===== config.mk =====
export PLATFORM = asap7
export DESIGN_NAME = ni_sequencer
export DESIGN_NICKNAME = d
export VERILOG_FILES = /design/src/rtl/ni_sequencer.sv
export SDC_FILE = /design/constraint.sdc
export NUM_CORES = 1
export LEC_CHECK = 0
export BUFFER_PORTS_ARGS = -buffer_cell BUFx2_ASAP7_75t_R
export CAP_MARGIN = 20
export CORE_AREA = 1.5 1.5 9.2 9.4
export CORNER = BC
export CTS_CLUSTER_SIZE = 10
export DETAILED_ROUTE_END_ITERATION = 12
export DIE_AREA = 0 0 10.7 10.9
export PLACE_DENSITY = 0.5
export SETUP_SLACK_MARGIN = 15.0
export SLEW_MARGIN = 20
export SYNTH_ARGS = -nofsm -noshare
export SYNTH_HDL_FRONTEND = slang
export SYNTH_SLANG_ARGS = --single-unit

===== constraint.sdc =====
# times in ps, capacitances in fF
create_clock -name clk -period 350 [get_ports clk]
set_clock_uncertainty 15 [all_clocks]
set_input_delay 35 -clock clk [delete_from_list [all_inputs] [get_ports clk]]
set_output_delay 35 -clock clk [all_outputs]
set_load 0.5 [all_outputs]

===== src/rtl/ni_sequencer.sv =====
// Next-instruction dispatch sequencer: arbitrates traps, halt and interrupts on a
// microcode NI request, otherwise runs the instruction-fetch handshake with a timeout.
module ni_sequencer #(
   parameter int TIMEOUT = 64
) (
   input  logic       clk,
   input  logic       rst,
   input  logic       niREQ,
   input  logic       consTRAPEN,
   input  logic       flagTRAPEN,
   input  logic       flagTRAP1,
   input  logic       flagTRAP2,
   input  logic       cpuRUN,
   input  logic       intrREQ,
   input  logic       memACK,
   input  logic       nxmCLR,
   output logic       fetchREQ,
   output logic [3:0] dispNI,
   output logic       dispVALID,
   output logic       trapCLR,
   output logic       nxmERR,
   output logic       busy
);

   // state | meaning
   // IDLE  | waiting for niREQ; request flags sampled on entry to EVAL
   // EVAL  | one-cycle priority decode of sampled trap/halt/interrupt
   // FETCH | fetchREQ held, waiting for memACK or timeout
   // DONE  | dispVALID strobe, dispNI valid
   typedef enum logic [1:0] {IDLE, EVAL, FETCH, DONE} state_t;

   localparam int CW = $clog2(TIMEOUT + 1);
   localparam logic [CW-1:0] TC = CW'(TIMEOUT - 1);

   state_t state, stateNext;
   logic [CW-1:0] cnt, cntNext;
   logic en, t2, t1, run, intr;
   logic enNext, t2Next, t1Next, runNext, intrNext;
   logic fetchReqNext, dispValidNext, trapClrNext, nxmErrNext;
   logic [3:0] dispNiNext;
   logic [2:0] evalCode;
   logic evalTrap, evalDispatch;

   always_ff @(posedge clk or posedge rst) begin
      if (rst) begin
         state     <= IDLE;
         cnt       <= '0;
         en        <= 1'b0;
         t2        <= 1'b0;
         t1        <= 1'b0;
         run       <= 1'b0;
         intr      <= 1'b0;
         fetchREQ  <= 1'b0;
         dispNI    <= 4'b0000;
         dispVALID <= 1'b0;
         trapCLR   <= 1'b0;
         nxmERR    <= 1'b0;
      end else begin
         state     <= stateNext;
         cnt       <= cntNext;
         en        <= enNext;
         t2        <= t2Next;
         t1        <= t1Next;
         run       <= runNext;
         intr      <= intrNext;
         fetchREQ  <= fetchReqNext;
         dispNI    <= dispNiNext;
         dispVALID <= dispValidNext;
         trapCLR   <= trapClrNext;
         nxmERR    <= nxmErrNext;
      end
   end

   always_comb begin
      evalCode     = 3'o0;
      evalTrap     = 1'b0;
      evalDispatch = 1'b1;
      if (en && t2 && t1) begin
         evalCode = 3'o1;
         evalTrap = 1'b1;
      end else if (en && t2) begin
         evalCode = 3'o2;
         evalTrap = 1'b1;
      end else if (en && t1) begin
         evalCode = 3'o3;
         evalTrap = 1'b1;
      end else if (!run) begin
         evalCode = 3'o5;
      end else if (intr) begin
         evalCode = 3'o6;
      end else begin
         evalDispatch = 1'b0;
      end
   end

   always_comb begin
      stateNext     = state;
      cntNext       = cnt;
      enNext        = en;
      t2Next        = t2;
      t1Next        = t1;
      runNext       = run;
      intrNext      = intr;
      fetchReqNext  = fetchREQ;
      dispNiNext    = dispNI;
      dispValidNext = 1'b0;
      trapClrNext   = 1'b0;
      nxmErrNext    = nxmERR & ~nxmCLR;
      case (state)
         IDLE: begin
            if (niREQ) begin
               enNext    = consTRAPEN & flagTRAPEN;
               t2Next    = flagTRAP2;
               t1Next    = flagTRAP1;
               runNext   = cpuRUN;
               intrNext  = intrREQ;
               stateNext = EVAL;
            end
         end
         EVAL: begin
            if (evalDispatch) begin
               dispNiNext    = {1'b0, evalCode};
               dispValidNext = 1'b1;
               trapClrNext   = evalTrap;
               stateNext     = DONE;
            end else begin
               cntNext      = '0;
               fetchReqNext = 1'b1;
               stateNext    = FETCH;
            end
         end
         FETCH: begin
            // ACK is checked first so an ACK on the terminal cycle is not an NXM
            if (memACK) begin
               dispNiNext    = 4'b1111;
               fetchReqNext  = 1'b0;
               dispValidNext = 1'b1;
               stateNext     = DONE;
            end else if (cnt == TC) begin
               dispNiNext    = 4'b0111;
               nxmErrNext    = 1'b1;
               fetchReqNext  = 1'b0;
               dispValidNext = 1'b1;
               stateNext     = DONE;
            end else begin
               cntNext = cnt + CW'(1);
            end
         end
         DONE: begin
            stateNext = IDLE;
         end
         default: begin
            stateNext = IDLE;
         end
      endcase
   end

   assign busy = (state != IDLE);

endmodule


===== asap7_excerpts/config.mk =====
# From asap7/config.mk (excerpt)
# A value set with ?= is a default, which the design's own settings replace.
export DONT_USE_CELLS          = *x1p*_ASAP7* *xp*_ASAP7*
export DONT_USE_CELLS          += SDF* ICG*
export IO_PLACER_H             ?= M4
export IO_PLACER_V             ?= M5
export MIN_ROUTING_LAYER       ?= M2
export MIN_CLK_ROUTING_LAYER   ?= M4
export MAX_ROUTING_LAYER       ?= M7

===== asap7_excerpts/tech.lef =====
# From asap7/lef/asap7_tech_1x_201209.lef (excerpt)
LAYER M2
  TYPE ROUTING ;
  DIRECTION HORIZONTAL ;
  WIDTH 0.018 ;
  PITCH 0.045 0.036 ;
END M2
LAYER M3
  TYPE ROUTING ;
  DIRECTION VERTICAL ;
  PITCH 0.036 ;
  WIDTH 0.018 ;
END M3
LAYER M4
  TYPE ROUTING ;
  DIRECTION HORIZONTAL ;
  PITCH 0.048 ;
  WIDTH 0.024 ;
END M4
LAYER M5
  TYPE ROUTING ;
  DIRECTION VERTICAL ;
  PITCH 0.048 ;
  WIDTH 0.024 ;
END M5
LAYER M6
  TYPE ROUTING ;
  DIRECTION HORIZONTAL ;
  PITCH 0.064 ;
  WIDTH 0.032 ;
END M6
LAYER M7
  TYPE ROUTING ;
  DIRECTION VERTICAL ;
  PITCH 0.064 ;
  WIDTH 0.032 ;
  TYPE ROUTING ;
  DIRECTION VERTICAL ;
END M7
# From asap7/lef/asap7sc7p5t_28_R_1x_220121a.lef (excerpt)
SITE asap7sc7p5t
  CLASS CORE ;
  SIZE 0.054 BY 0.270 ;
END asap7sc7p5t

===== asap7_excerpts/setRC.tcl =====
# From asap7/setRC.tcl (excerpt)
# kohm/um and fF/um, for estimates until the routed wires are extracted.
set_layer_rc -layer M2 -resistance 4.62311E-02 -capacitance 1.84542E-01
set_layer_rc -layer M3 -resistance 3.63251E-02 -capacitance 1.53955E-01
set_layer_rc -layer M4 -resistance 2.03083E-02 -capacitance 1.89434E-01
set_layer_rc -layer M5 -resistance 1.93005E-02 -capacitance 1.71593E-01
set_layer_rc -layer M6 -resistance 1.18619E-02 -capacitance 1.76146E-01
set_layer_rc -layer M7 -resistance 1.25311E-02 -capacitance 1.47030E-01
set_wire_rc -signal -resistance 3.23151E-02 -capacitance 1.73323E-01
set_wire_rc -clock -resistance 5.13971E-02 -capacitance 1.44549E-01

===== asap7_excerpts/cells.lib =====
/* An excerpt, not the whole library; the values are those that the flow read. Cells: for some kinds
   of gate, the type with the most total area after synthesis of run 1. Some cells of the worst
   setup path after synthesis of run 1 are included. Some of that path's arcs have their delay
   table, with only the index points near the path's slews and loads. Where several tables fit an
   arc's edges, the slowest sets its delay; tables that set no delay on this path are left out. The
   other tables are samples, cut to their first index points. All files have the units and
   conditions of the first. Other cells, attributes and tables are omitted. */
/* asap7/lib/NLDM/asap7sc7p5t_AO_RVT_FF_nldm_211120.lib.gz */
library (asap7sc7p5t_AO_RVT_FF_nldm_211120) {
  delay_model : table_lookup;
  capacitive_load_unit (1,ff);
  leakage_power_unit : "1pW";
  time_unit : "1ps";
  voltage_unit : "1V";
  nom_temperature : 0;
  nom_voltage : 0.77;
  operating_conditions (PVT_0P77V_0C) {
    process : 1;
    temperature : 0;
    voltage : 0.77;
  }
  lu_table_template (delay_template_7x7_x1) {
    variable_1 : input_net_transition;
    variable_2 : total_output_net_capacitance;
  }
  cell (AO221x1_ASAP7_75t_R) {
    area : 0.1458;
    pin (Y) {
      direction : output;
      function : "(A1 * A2) + (B1 * B2) + (C)";
      timing () {
        related_pin : "A2";
        timing_sense : positive_unate;
        timing_type : combinational;
        when : "(A1 * !B1 * !B2 * !C)";
        cell_rise (delay_template_7x7_x1) {
          index_1 ("10, 20");
          index_2 ("0.72, 1.44");
          values ( \
            "20.6938, 23.2567", \
            "22.6326, 25.187" \
          );
        }
      }
    }
    pin (A1) {
      direction : input;
      capacitance : 0.524398;
    }
    pin (A2) {
      direction : input;
      capacitance : 0.490212;
    }
    pin (B1) {
      direction : input;
      capacitance : 0.570435;
    }
    pin (B2) {
      direction : input;
      capacitance : 0.537586;
    }
    pin (C) {
      direction : input;
      capacitance : 0.534412;
    }
  }
}
/* asap7/lib/NLDM/asap7sc7p5t_INVBUF_RVT_FF_nldm_220122.lib.gz */
library (asap7sc7p5t_INVBUF_RVT_FF_nldm_211120) {
  cell (INVx1_ASAP7_75t_R) {
    area : 0.04374;
    leakage_power () {
      value : 32.6162;
    }
    pin (Y) {
      direction : output;
      function : "!A";
    }
    pin (A) {
      direction : input;
      capacitance : 0.683716;
    }
  }
}
/* asap7/lib/NLDM/asap7sc7p5t_OA_RVT_FF_nldm_211120.lib.gz */
library (asap7sc7p5t_OA_RVT_FF_nldm_211120) {
  cell (OA21x2_ASAP7_75t_R) {
    area : 0.10206;
    leakage_power () {
      value : 118.393;
    }
    pin (Y) {
      direction : output;
      function : "(A1 * B) + (A2 * B)";
    }
    pin (A1) {
      direction : input;
      capacitance : 0.618357;
    }
    pin (A2) {
      direction : input;
      capacitance : 0.64849;
    }
    pin (B) {
      direction : input;
      capacitance : 0.636321;
    }
  }
}
/* asap7/lib/NLDM/asap7sc7p5t_SIMPLE_RVT_FF_nldm_211120.lib.gz */
library (asap7sc7p5t_SIMPLE_RVT_FF_nldm_250407) {
  lu_table_template (delay_template_7x7) {
    variable_1 : input_net_transition;
    variable_2 : total_output_net_capacitance;
  }
  cell (NAND2x2_ASAP7_75t_R) {
    area : 0.1458;
    pin (Y) {
      direction : output;
      function : "(!A) + (!B)";
      timing () {
        related_pin : "A";
        timing_sense : negative_unate;
        timing_type : combinational;
        cell_rise (delay_template_7x7) {
          index_1 ("10, 20");
          index_2 ("1.44, 2.88, 5.76, 11.52");
          values ( \
            "9.34862, 11.3785, 15.3199, 23.0438", \
            "12.2252, 14.6549, 18.7669, 26.515" \
          );
        }
      }
    }
    pin (A) {
      direction : input;
      capacitance : 2.09909;
    }
    pin (B) {
      direction : input;
      capacitance : 2.22176;
    }
  }
  cell (OR5x1_ASAP7_75t_R) {
    area : 0.11664;
    pin (Y) {
      direction : output;
      function : "(A) + (B) + (C) + (D) + (E)";
      timing () {
        related_pin : "E";
        timing_sense : positive_unate;
        timing_type : combinational;
        cell_fall (delay_template_7x7) {
          index_1 ("10, 20, 40");
          index_2 ("0.72, 1.44, 2.88, 5.76");
          values ( \
            "32.3439, 35.5111, 40.6736, 49.1681", \
            "33.7983, 36.968, 42.1233, 50.6051", \
            "36.176, 39.3605, 44.5211, 53.0345" \
          );
        }
      }
    }
    pin (A) {
      direction : input;
      capacitance : 0.56734;
    }
    pin (B) {
      direction : input;
      capacitance : 0.522478;
    }
    pin (C) {
      direction : input;
      capacitance : 0.520474;
    }
    pin (D) {
      direction : input;
      capacitance : 0.52088;
    }
    pin (E) {
      direction : input;
      capacitance : 0.561649;
    }
  }
}
/* asap7/lib/NLDM/asap7sc7p5t_SEQ_RVT_FF_nldm_220123.lib */
library (asap7sc7p5t_SEQ_RVT_FF_nldm_220123) {
  lu_table_template (delay_template_7x7) {
    variable_1 : input_net_transition;
    variable_2 : total_output_net_capacitance;
  }
  power_lut_template (passive_power_template_7x1) {
    variable_1 : input_transition_time;
  }
  cell (DFFASRHQNx1_ASAP7_75t_R) {
    area : 0.37908;
    leakage_power () {
      value : 190.671;
    }
    pin (QN) {
      direction : output;
      function : "IQN";
      timing () {
        related_pin : "CLK";
        timing_sense : non_unate;
        timing_type : rising_edge;
        cell_fall (delay_template_7x7) {
          index_1 ("5, 10, 20");
          index_2 ("2.88, 5.76");
          values ( \
            "46.7566, 56.3899", \
            "48.2945, 57.9249", \
            "51.0991, 60.73" \
          );
        }
      }
    }
    pin (CLK) {
      direction : input;
      capacitance : 0.503152;
      internal_power () {
        when : "(!D * !RESETN * !SETN * !QN)";
        rise_power (passive_power_template_7x1) {
          index_1 ("5, 10, 20");
          values ( \
            "0.3345, 0.32966, 0.324972" \
          );
        }
      }
    }
    pin (D) {
      direction : input;
      capacitance : 0.623429;
    }
    pin (RESETN) {
      direction : input;
      capacitance : 0.802909;
    }
    pin (SETN) {
      direction : input;
      capacitance : 1.16446;
    }
    ff (IQN,IQNN) {
      clear : "!SETN";
      clocked_on : "CLK";
      next_state : "!D";
      preset : "!RESETN";
    }
  }
}

# Word level (Yosys, flattened, before mapping)
# Index checks and enable logic that the tools add are counted.
# op_classes
addsub,1
n_eq_ne,10
muxes,39
bitwise,3
n_reduce_logical,11
# ops
cell,count
7-bit two-way mux,3
1-bit two-way mux,20
3-bit two-way mux,5
7-bit case mux with 2 select lines,1
4-bit two-way mux,3
2-bit != test (second input constant),5
2-bit case mux with 4 select lines,1
4-bit case mux with 2 select lines,1
7-bit by 1-bit adder with 7-bit output (second input constant),1
7-bit by 6-bit == test with 1-bit output (second input constant),1
2-bit two-way mux,3
3-bit AND reduction,2
2-bit == test (second input constant),2
1-bit case mux with 2 select lines,2
2-bit AND reduction,2
4-bit AND reduction,1
2-bit nonzero test,2
1-bit logical AND,3
3-bit != test (second input constant),1
1-bit bitwise AND,2
2-bit by 1-bit == test with 1-bit output (second input constant),1
2-bit zero test,1
1-bit NOT,1
# word_totals
ff_bits,22
input_bits,11
wordCells,76

# Longest topological paths before layout
# Gate-level depths: netlist of run 1.
# depth
ltp_word,7
ltp_mapped,7

# Worst setup path after synthesis of run 1
# OpenSTA, ideal clock, no wires.
# synth_timing
kind,register to register
startpoint,register cnt[3]
endpoint,register cnt[1]
t_arrival_ps,198.9
required_time_ps,320.1
path_slack_ps,121.2
path_stages_with_launch,7
cell_sequence,DFFASRHQNx1 > OR5x1 > OR5x1 > AND4x2 > BUFx6f > NAND2x2 > AO221x1
# synth_between
elab_chain_len,3
# synth_rtl
item,line_no,text
from (decl),36,"logic [CW-1:0] cnt, cntNext;"
from (signal assigned),60,cnt <= cntNext;
7-bit by 6-bit == test with 1-bit output,139,end else if (cnt == TC) begin
2-bit != test (no line),n/a,
4-bit AND reduction (no line),n/a,
# No other way between the ends.
# A chain may end at the register's enable or synchronous reset.

# Final worst setup path of run 1
# layout_timing
startpoint,register cnt[0]
endpoint,register cnt[5]
# layout_between
elab_chain_len,4
word_cells_on_any_way,7
# layout_rtl
item,line_no,text
7-bit by 1-bit adder with 7-bit output,146,cntNext = cnt + CW'(1);
7-bit two-way mux,139,
7-bit two-way mux,134,if (memACK) begin
7-bit case mux with 2 select lines,109,case (state)
# Parallel ways exist; a longest one is shown, timed or not. The select of a mux whose other input is x is not followed.

# The excerpt's cells in the synthesized netlist of run 1
# synth_cells_by_type
lib_cell,count,total_area_um2
DFFASRHQNx1,22,8.340
OA21x2,11,1.123
INVx1,24,1.050
AO221x1,3,0.437
OR5x1,3,0.350
NAND2x2,1,0.146
types not in the excerpt (23),59,5.861
all cells,123,17.306

# Slew, load and delay along the worst setup path after synthesis of run 1
# OpenSTA, ideal clock, no wires.
# synth_path_start
kind,register to register
launch_clk_at_ps,0.0
# synth_path_arcs
lib_cell,arc,edges,input_transition_ps,output_load_fF,cell_delay_ps
DFFASRHQNx1,CLK->QN,rise->fall,0.0,5.21,53.0
OR5x1,E->Y,fall->fall,37.9,3.59,46.4
OR5x1,E->Y,fall->fall,26.1,0.62,34.1
AND4x2,D->Y,fall->fall,10.8,1.33,15.5
BUFx6f,A->Y,fall->fall,6.6,9.78,15.7
NAND2x2,A->Y,fall->rise,11.7,3.41,12.7
AO221x1,A2->Y,rise->rise,16.1,0.62,21.5
# synth_capture
t_arrival_ps,198.9
required_time_ps,320.1
path_slack_ps,121.2

==> results.sh, run 1 <==
export IMPL_outcome="finished clean"
export IMPL_cp_cell_sequence="OR5x1 > OR5x1 > AND4x2 > NAND2x2 > AO221x1"
export IMPL_via_count=1233
export IMPL_grt_overflow=0
export IMPL_slew_violations=0
export IMPL_nets=180
export IMPL_regMostFlops="cnt"
export IMPL_worst_setup_path_end_kind="flip-flop"
export IMPL_coreArea_sq_um=58.0
export IMPL_tightestPinTransition_ps=139
export IMPL_worstPathRequired_ps=358
export IMPL_synth_seq_area_share_pct=48.2
export IMPL_synth_compound_area_share_pct=19.1
export IMPL_cp_top_family="simple AND/OR/NAND/NOR gates"
export IMPL_netlist_instances=123
export IMPL_gp_congestion=0.490
export IMPL_max_stage_delay_ps=64
export IMPL_rsz0062_at_grt="false"
export IMPL_relSlewSlack_pct=56.5
export IMPL_place_inst=214
export IMPL_hp_class="in -> reg"
export IMPL_fin_crit_sh_pct=70.6
export IMPL_slowest_stage="DFFASRHQNx1"
export IMPL_setup_tns_ps=0
export IMPL_drt_iter0_drc=35
export IMPL_drv_cap=0
export IMPL_yosys_warnings=1
export IMPL_die_h_um=10.9
export IMPL_worst_path_most_repeated_cell="OR5x1"
export IMPL_postCtsSetupBuffers=0
export IMPL_grt_pass1_vias=1162
export IMPL_leakagePower_nw=9.42
export IMPL_wl_per_cell_um=1.49
export IMPL_max_freq_ghz=4.05
export IMPL_final_area_sq_um=21.4
export IMPL_grt_pass1_wl_um=537
export IMPL_worst_path_buf_inv=0
export IMPL_area_growth_syn_to_layout_pct=23.6
export IMPL_gr_max_usage_layer="M2"
export IMPL_syn_area_sq_um=17.3
export IMPL_top_regs="cnt x7, dispNI x4, state x2"
export IMPL_reg2reg_slack_ps=103
export IMPL_grt_max_degree=23
export IMPL_firstDrtPassIters=2
export IMPL_placed_area_sq_um=20.7
export IMPL_crit_arrival_ps=255
export IMPL_wl_um=333
export IMPL_layout_min_cycle_time_ps=247
export IMPL_root_buffer="BUFx2"
export IMPL_total_power_w=0.000439
export IMPL_critical_path_max_fanout=10
export IMPL_synth_simple_area_share_pct=22.2
export IMPL_start_kind="flip-flop"
export IMPL_m2_usage_pct=7.70
export IMPL_ant_nets=0
export IMPL_p_per_area_nw_per_um2=20500
export IMPL_synth_distinct_cells=29
export IMPL_num_antenna_cells=0
export IMPL_design_die_area_sq_um=117
export IMPL_cts_num_sinks=22
export IMPL_die_w_um=10.7
export IMPL_largest_register_ffs=7
export IMPL_synth_comb_area_leader="simple AND/OR/NAND/NOR gates"
export IMPL_drive_gt1_share_pct=29.3
export IMPL_dp_hpwl_um=255
export IMPL_drcViolationCount=0
export IMPL_via_per_inst=5.53
export IMPL_ys_ff_latch=22
export IMPL_setup_viol=0
export IMPL_cts_made_buffers=3
export IMPL_syn_mean_instance_area_sq_um=0.141
export IMPL_io_pins=20
export IMPL_final_common_cell="BUFx2"
export IMPL_initial_core_util_pct=29.9
export IMPL_clk_latency_ps=35
export IMPL_dpl_worst_slack_ps=109
export IMPL_cts_tree="built"
export IMPL_cts_max_level=1
export IMPL_clockBufferDepth=2
export IMPL_layout_setup_ws_ps=103
export IMPL_use_m4_pct=1.27
export IMPL_floorplan_rows=28
export IMPL_hold_violations=0
export IMPL_final_cells=223
export IMPL_mostFrequentLayoutCells="28 x BUFx2, 24 x INVx1, 22 x DFFASRHQNx1, 22 x TIEHIx1, 11 x OA21x2"
export IMPL_synth_xor_area_share_pct=0.927
export IMPL_cts_resized=0
export IMPL_critPathKind="reg -> reg"
export IMPL_clkTransAtPathRegs_ps=26
export IMPL_irDropWorstVdd_mv=2.91
export IMPL_grt_usage_pct=3.54
export IMPL_place_port_buffers=19
export IMPL_synthAdderAreaFrac_pct=0
export IMPL_use_m3_pct=7.11
## cells by family (layout without fill, tap and decap cells)
logic type                count (synthesis)  in the layout
other                                     1             22
xor gates and xnor gates                  1              1
buffers and inverters                    30             53
DFF                                      22             22
AOI/OAI and AO/OA                        28             28
and+or+nand+nor                          41             41
## metal layers
layer | part of all wire [%] | wire (um)
M7 | 0 | 0
M6 | 0 | 0
M5 | 2.7 | 9
M4 | 6.9 | 23
M3 | 51 | 170
M2 | 39 | 130
## final timing paths
kind                       startpoint  cells past startpoint       end
min in group asynchronous         rst                      2    cnt[4]
max in group asynchronous         rst                      2  fetchREQ
setup / recovery               cnt[0]                      5    cnt[5]
setup reg to reg               cnt[0]                      5    cnt[5]
hold / removal                  niREQ                      3  state[0]
hold reg to reg              fetchREQ                      1  fetchREQ
## through the flow
step | utilization [%] | hold slack, ps
after floorplan | - | 22.4
final | 36.9 | 2.28
after global placement | 35.8 | 24.3
after global routing | 36.9 | 2.41
after detailed placement | 35.8 | 24.1
after CTS | 36.8 | 1.56
## layout make-up
class	count	area, sq um
Tap cell	56	1.63
Clock buffer	3	0.219
Sequential cell	22	8.34
Fill cell	294	36.6
Tie cell	22	0.962
Multi-Input combinational cell	70	7.30
Timing Repair Buffer	25	1.82
Inverter	25	1.11
## Yosys cell counts, drive strengths merged
master / number / area share [%]
OAI21: 1 / 0.67
AOI21: 3 / 2.0
AND2: 2 / 1.0
OR5: 3 / 2.0
OA21: 11 / 6.5
DFFASRHQN: 22 / 48
AND5: 1 / 0.67
NAND2: 8 / 4.4
XOR2: 1 / 0.93
OR2: 2 / 1.0
NOR2: 6 / 3.0
TIEHI: 1 / 0.25
OR4: 1 / 0.59
OA211: 1 / 0.67
OR3: 8 / 4.0
AO211: 1 / 1.3
AND4: 3 / 1.9
AND3: 7 / 3.5
INV: 25 / 6.4
AO221: 3 / 2.5
AO32: 2 / 1.3
AO21: 4 / 2.0
OAI22: 1 / 0.84
AOI221: 1 / 1.2
BUF: 5 / 2.9
## repair_timing
| item | CTS | global route |
|---|---|---|
| hold buffers | 5 | 1 |
| endpoints found under the hold margin | 5 | 1 |
| endpoints found under the setup margin | 0 | 0 |
## power breakdown
part	internal, W	leakage, nW	switching (W)	total [W]
clock	0.0000118	0.130	0.0000283	0.0000401
sequential	0.000135	2.49	0.0000477	0.000183
combinational	0.000105	6.80	0.000111	0.000216
total	0.000252	9.42	0.000187	0.000439
## tightest hold or removal path, delay by kind of cell
family | cells | cell delay [ps]
AO/OA/AOI/OAI | 1 | 13
buffers and inverters | 2 | 19
Power figures use the tool's default switching activity.
==> inputs of run 2 (changes only) <==
PLACE_DENSITY = 0.51   (was 0.5)
clock period = 210 ps   (was 350 ps; I/O delays follow)
==> run 2 against run 1 <==
The flow now finishes with violations (negative hold slack). First-iteration DRC count decreased by 37%. Cell count increased by 16%. Final area increased by 15%. Register-to-register slack got worse by 96 ps. Fmax increased by 22%. Non-clock buffer count increased by 33. Core utilization increased by 5.4 points. Sequential cell count unchanged. Clock power increased by 130%. Critical path type unchanged. Largest cell class unchanged. Highest routed layer unchanged.
==> results.sh, run 2 (synthesized netlist as in run 1, its figures left out) <==
export IMPL_use_m3_pct=8.97
export IMPL_worst_setup_path_end_kind="flip-flop"
export IMPL_max_freq_ghz=4.93
export IMPL_clk_latency_ps=36
export IMPL_critical_path_max_fanout=5
export IMPL_fillers=303
export IMPL_dp_hpwl_um=276
export IMPL_cts_num_sinks=22
export IMPL_via_per_inst=5.41
export IMPL_irDropWorstVdd_mv=5.80
export IMPL_area_growth_syn_to_layout_pct=41.5
export IMPL_place_inst=231
export IMPL_violations="negative hold slack"
export IMPL_via_count=1397
export IMPL_wl_per_cell_um=1.43
export IMPL_rsz0062_at_grt="true"
export IMPL_leakagePower_nw=12.5
export IMPL_drive_gt1_share_pct=41.6
export IMPL_relSlewSlack_pct=58.2
export IMPL_grt_pass1_wl_um=591
export IMPL_cts_made_buffers=3
export IMPL_drcViolationCount=0
export IMPL_floorplan_rows=28
export IMPL_grt_overflow=0
export IMPL_setup_tns_ps=0
export IMPL_crit_arrival_ps=214
export IMPL_regMostFlops="cnt"
export IMPL_final_common_cell="BUFx2"
export IMPL_m2_usage_pct=7.28
export IMPL_nets=214
export IMPL_gr_max_usage_layer="M3"
export IMPL_die_h_um=10.9
export IMPL_worstPathRequired_ps=221
export IMPL_mostFrequentLayoutCells="37 x BUFx2, 24 x INVx1, 23 x BUFx3"
export IMPL_largest_register_ffs=7
export IMPL_grt_usage_pct=3.92
export IMPL_initial_core_util_pct=29.9
export IMPL_firstDrtPassIters=4
export IMPL_drv_cap=0
export IMPL_hold_violations=10
export IMPL_use_m4_pct=1.44
export IMPL_cts_max_level=1
export IMPL_slew_violations=0
export IMPL_wl_um=370
export IMPL_design_die_area_sq_um=117
export IMPL_fin_crit_sh_pct=96.6
export IMPL_drt_iter0_drc=22
export IMPL_final_cells=258
export IMPL_ant_nets=0
export IMPL_whs_ps=-1.38
export IMPL_num_antenna_cells=0
export IMPL_top_regs="cnt x7, dispNI x4, state x2"
export IMPL_hp_class="in -> async"
export IMPL_critPathKind="reg -> reg"
export IMPL_setup_viol=0
export IMPL_tightestPinTransition_ps=134
export IMPL_p_per_area_nw_per_um2=36100
export IMPL_cts_tree="built"
export IMPL_place_port_buffers=19
export IMPL_die_w_um=10.7
export IMPL_start_kind="flip-flop"
export IMPL_grt_pass1_vias=1359
export IMPL_io_pins=20
export IMPL_outcome="complete, but fails checks"
export IMPL_layout_min_cycle_time_ps=203
export IMPL_coreArea_sq_um=58.0
export IMPL_grt_max_degree=23
export IMPL_clkTransAtPathRegs_ps=30
export IMPL_root_buffer="BUFx2"
export IMPL_gp_congestion=0.495
export IMPL_clockBufferDepth=2
[run 2: layout make-up]
class / instances / area [sq um] / share of cell area (%)
tie cells: 22 / 0.962 / 3.93
well taps: 56 / 1.63 / 6.67
flip-flops and latches: 22 / 8.34 / 34.0
clock buffers: 4 / 0.394 / 1.61
repair buffers: 58 / 4.64 / 18.9
multi-input cells: 71 / 7.42 / 30.3
inverters: 25 / 1.11 / 4.52
[run 2: metal layers]
metal | up-vias | wire [um]
M1 | 554 | -
M2 | 772 | 126
M3 | 53 | 209
M4 | 18 | 26
M5 | 0 | 8
M6 | 0 | 0
M7 | - | 0
[run 2: path summary, 6_finish.rpt]
kind,startpoint,to,slack [ps],cells past startpoint
min,rst,intr,-1,2
max in group asynchronous,rst,cnt[0],159,2
max,cnt[4],cnt[5],7,5
min in group clk,niREQ,state[0],0.7,4
min reg2reg,fetchREQ,fetchREQ,24,1
max reg2reg,cnt[4],cnt[5],7,5
[run 2: report_power, final]
part           internal [W]  switching, W  total [W]
sequential         0.000225     0.0000320   0.000257
combinational      0.000275      0.000261   0.000535
clock             0.0000410     0.0000513  0.0000923
[run 2: metrics by stage]
stage / utilization [%] / hold WS [ps] / cell area [sq um] / power [W] / setup slack (ps)
finish: 42.3 / -1.38 / 24.5 / 0.000885 / 7.18
global route: 42.3 / 0.630 / 24.5 / 0.000915 / 3.18
CTS: 41.5 / 0.728 / 24.1 / 0.000872 / 6.62
detailed placement: 38.3 / 22.7 / 22.2 / 0.000753 / -2.03
global placement: 38.3 / 22.6 / 22.2 / 0.000749 / 0.634
floorplan: - / 10.9 / 18.2 / 0.000635 / -14.1
[run 2: worst max-delay path, stage by stage (launching register included)]
cell and delay [ps]:
DFFASRHQNx1 48, OR5x1 38, OR5x1 33, AND4x2 22, NAND2x2 14, AO221x1 22
[run 2: timing repair]
| action | in CTS | in global routing |
|---|---|---|
| gates cloned | 1 | 0 |
| hold endpoints to repair | 9 | 0 |
| setup buffers | 2 | 4 |
| hold buffers | 16 | 0 |
| endpoints found under the setup margin | 12 | 12 |
| pin swaps | 3 | 8 |
| gates resized for setup | 1 | 2 |
==> inputs of run 3 (changes only) <==
PLACE_DENSITY = 0.5   (was 0.51)
clock period = 200 ps   (was 210 ps; I/O delays follow)
==> run 3 against run 2 <==
Clock power is 2.8% higher. Largest power group unchanged. Die area stayed put. Core utilization is 0.43 points higher. The flow finishes with violations (negative setup slack). Total power is 5.7% higher.
==> results.sh, run 3 (synthesized netlist as in run 1, its figures left out) <==
export IMPL_grt_pass1_vias=1340
export IMPL_wl_m4_um=17
export IMPL_io_pins=20
export IMPL_top_layer_used="M5"
export IMPL_via_per_inst=5.29
export IMPL_num_antenna_cells=0
export IMPL_hold_start="memACK"
export IMPL_worst_path_buf_inv=0
export IMPL_via_count=1386
export IMPL_drcViolationCount=0
export IMPL_reg2reg_slack_ps=-5
export IMPL_cp_top_family="simple AND/OR/NAND/NOR gates"
export IMPL_firstDrtPassIters=3
export IMPL_die_w_um=10.7
export IMPL_ant_nets=0
export IMPL_wl_m2_um=135
export IMPL_place_port_buffers=19
export IMPL_hp_class="in -> reg"
export IMPL_reg2reg_from="cnt[4]"
export IMPL_crit_arrival_ps=213
export IMPL_irDropWorstVdd_mv=5.37
export IMPL_drive_gt1_share_pct=43.2
export IMPL_setup_viol=7
export IMPL_largest_register_ffs=7
export IMPL_dpl_worst_slack_ps=-12.8
export IMPL_final_cells=262
export IMPL_worst_path_most_repeated_cell="OR5x1"
export IMPL_final_common_cell="BUFx2"
export IMPL_regMostFlops="cnt"
export IMPL_hold_end="nxmERR"
export IMPL_slowest_stage="DFFASRHQNx1"
export IMPL_coreArea_sq_um=58.0
export IMPL_place_inst=234
export IMPL_root_buffer="BUFx2"
export IMPL_hold_violations=0
export IMPL_slew_violations=0
export IMPL_grt_max_degree=23
export IMPL_max_stage_delay_ps=47
export IMPL_relSlewSlack_pct=57.2
export IMPL_p_per_area_nw_per_um2=37800
export IMPL_critical_path_max_fanout=5
export IMPL_grt_overflow=0
export IMPL_worst_setup_path_end_kind="flip-flop"
export IMPL_design_die_area_sq_um=117
export IMPL_nets=218
export IMPL_floorplan_rows=28
export IMPL_wl_um=362
export IMPL_initial_core_util_pct=29.9
export IMPL_multi_input_area_sq_um=7.44
export IMPL_layout_setup_ws_ps=-4.80
export IMPL_dr_wl_m3_um=199
export IMPL_mostFrequentLayoutCells="41 x BUFx2, 24 x INVx1, 24 x BUFx3"
export IMPL_hold_path_cell_count=4
export IMPL_wl_per_cell_um=1.38
export IMPL_fillers=314
export IMPL_cts_tree="built"
export IMPL_start_kind="flip-flop"
export IMPL_grt_pass1_wl_um=592
export IMPL_cts_made_buffers=3
export IMPL_drt_iter0_drc=24
export IMPL_leakagePower_nw=12.7
export IMPL_cp_cell_sequence="OR5x1 > OR5x1 > AND4x2 > NAND2x2 > AO221x1"
export IMPL_cts_max_level=1
export IMPL_clockBufferDepth=2
export IMPL_critPathKind="reg -> reg"
export IMPL_clk_latency_ps=36
export IMPL_outcome="complete, but fails checks"
export IMPL_gp_congestion=0.493
export IMPL_clkTransAtPathRegs_ps=29
export IMPL_max_freq_ghz=4.88
export IMPL_r2r_end="cnt[2]"
export IMPL_seqCellArea_sq_um=8.34
export IMPL_top_regs="cnt x7, dispNI x4, state x2"
export IMPL_dp_hpwl_um=271
export IMPL_layout_min_cycle_time_ps=205
export IMPL_rsz0062_at_grt="true"
export IMPL_fin_crit_sh_pct=102
export IMPL_r2r_cells=5
export IMPL_drv_cap=0
export IMPL_violations="negative setup slack"
export IMPL_die_h_um=10.9
export IMPL_grt_usage_pct=3.89
export IMPL_area_growth_syn_to_layout_pct=43.0
export IMPL_tightestPinTransition_ps=137
export IMPL_worstPathRequired_ps=208
export IMPL_cts_num_sinks=22
run 3: per-stage QoR:
stage          power [W]  utilization [%]  TNS [ps]  cell area [sq um]  hold slack [ps]
3_3_place_gp    0.000809             38.8     -34.7               22.5             21.7
2_1_floorplan   0.000668                -      -181               18.2             9.88
5_1_grt         0.000972             42.7     -61.1               24.7             2.19
4_1_cts         0.000941             42.7     -18.4               24.7             3.09
6_report        0.000935             42.7     -23.6               24.7             2.69
3_5_place_dp    0.000810             38.8     -66.3               22.5             21.6
run 3: metal layers:
layer / GRT usage [%] / vias to the layer above
M4: 1.30 / 16
M2: 7.62 / 764
M1: - / 562
M6: 0 / 0
M3: 8.64 / 44
M5: 1.08 / 0
M7: 0 / -
run 3: worst max-delay path by stage:
stage               startpoint  endpoint  slack, ps  cells after the start
detailed placement      cnt[3]    cnt[3]        -13                      6
CTS                     cnt[0]    cnt[2]         -5                      5
global route            cnt[4]    cnt[2]        -10                      5
finish                  cnt[4]    cnt[2]         -5                      5
global placement        cnt[3]    cnt[3]         -9                      6
floorplan               cnt[0]    cnt[1]        -24                      7
run 3: worst min-delay path: cells and delay by family:
kind | cells | cell delay (ps)
compound gates | 1 | 17
buf+inv | 3 | 31
run 3: cell type report:
class                   count  area share, %
well taps                  56           6.60
repair buffers             62           19.7
flip-flops and latches     22           33.7
multi-input cells          71           30.1
tie cells                  22           3.89
clock buffers               4           1.59
inverters                  25           4.48
run 3: power by group:
group	leakage, nW	switching (W)	internal [W]
Clock	0.283	0.0000519	0.0000430
Sequential	2.49	0.0000322	0.000236
Combinational	9.91	0.000275	0.000297
Total	12.7	0.000359	0.000577
run 3: repair_timing:
item | CTS | global route
hold buffers | 19 | 0
setup buffers | 4 | 0
resized for setup | 1 | 0
hold endpoints to repair | 16 | 0
endpoints found under the setup margin | 15 | 14
pin swaps | 8 | 4
gates cloned | 1 | 0
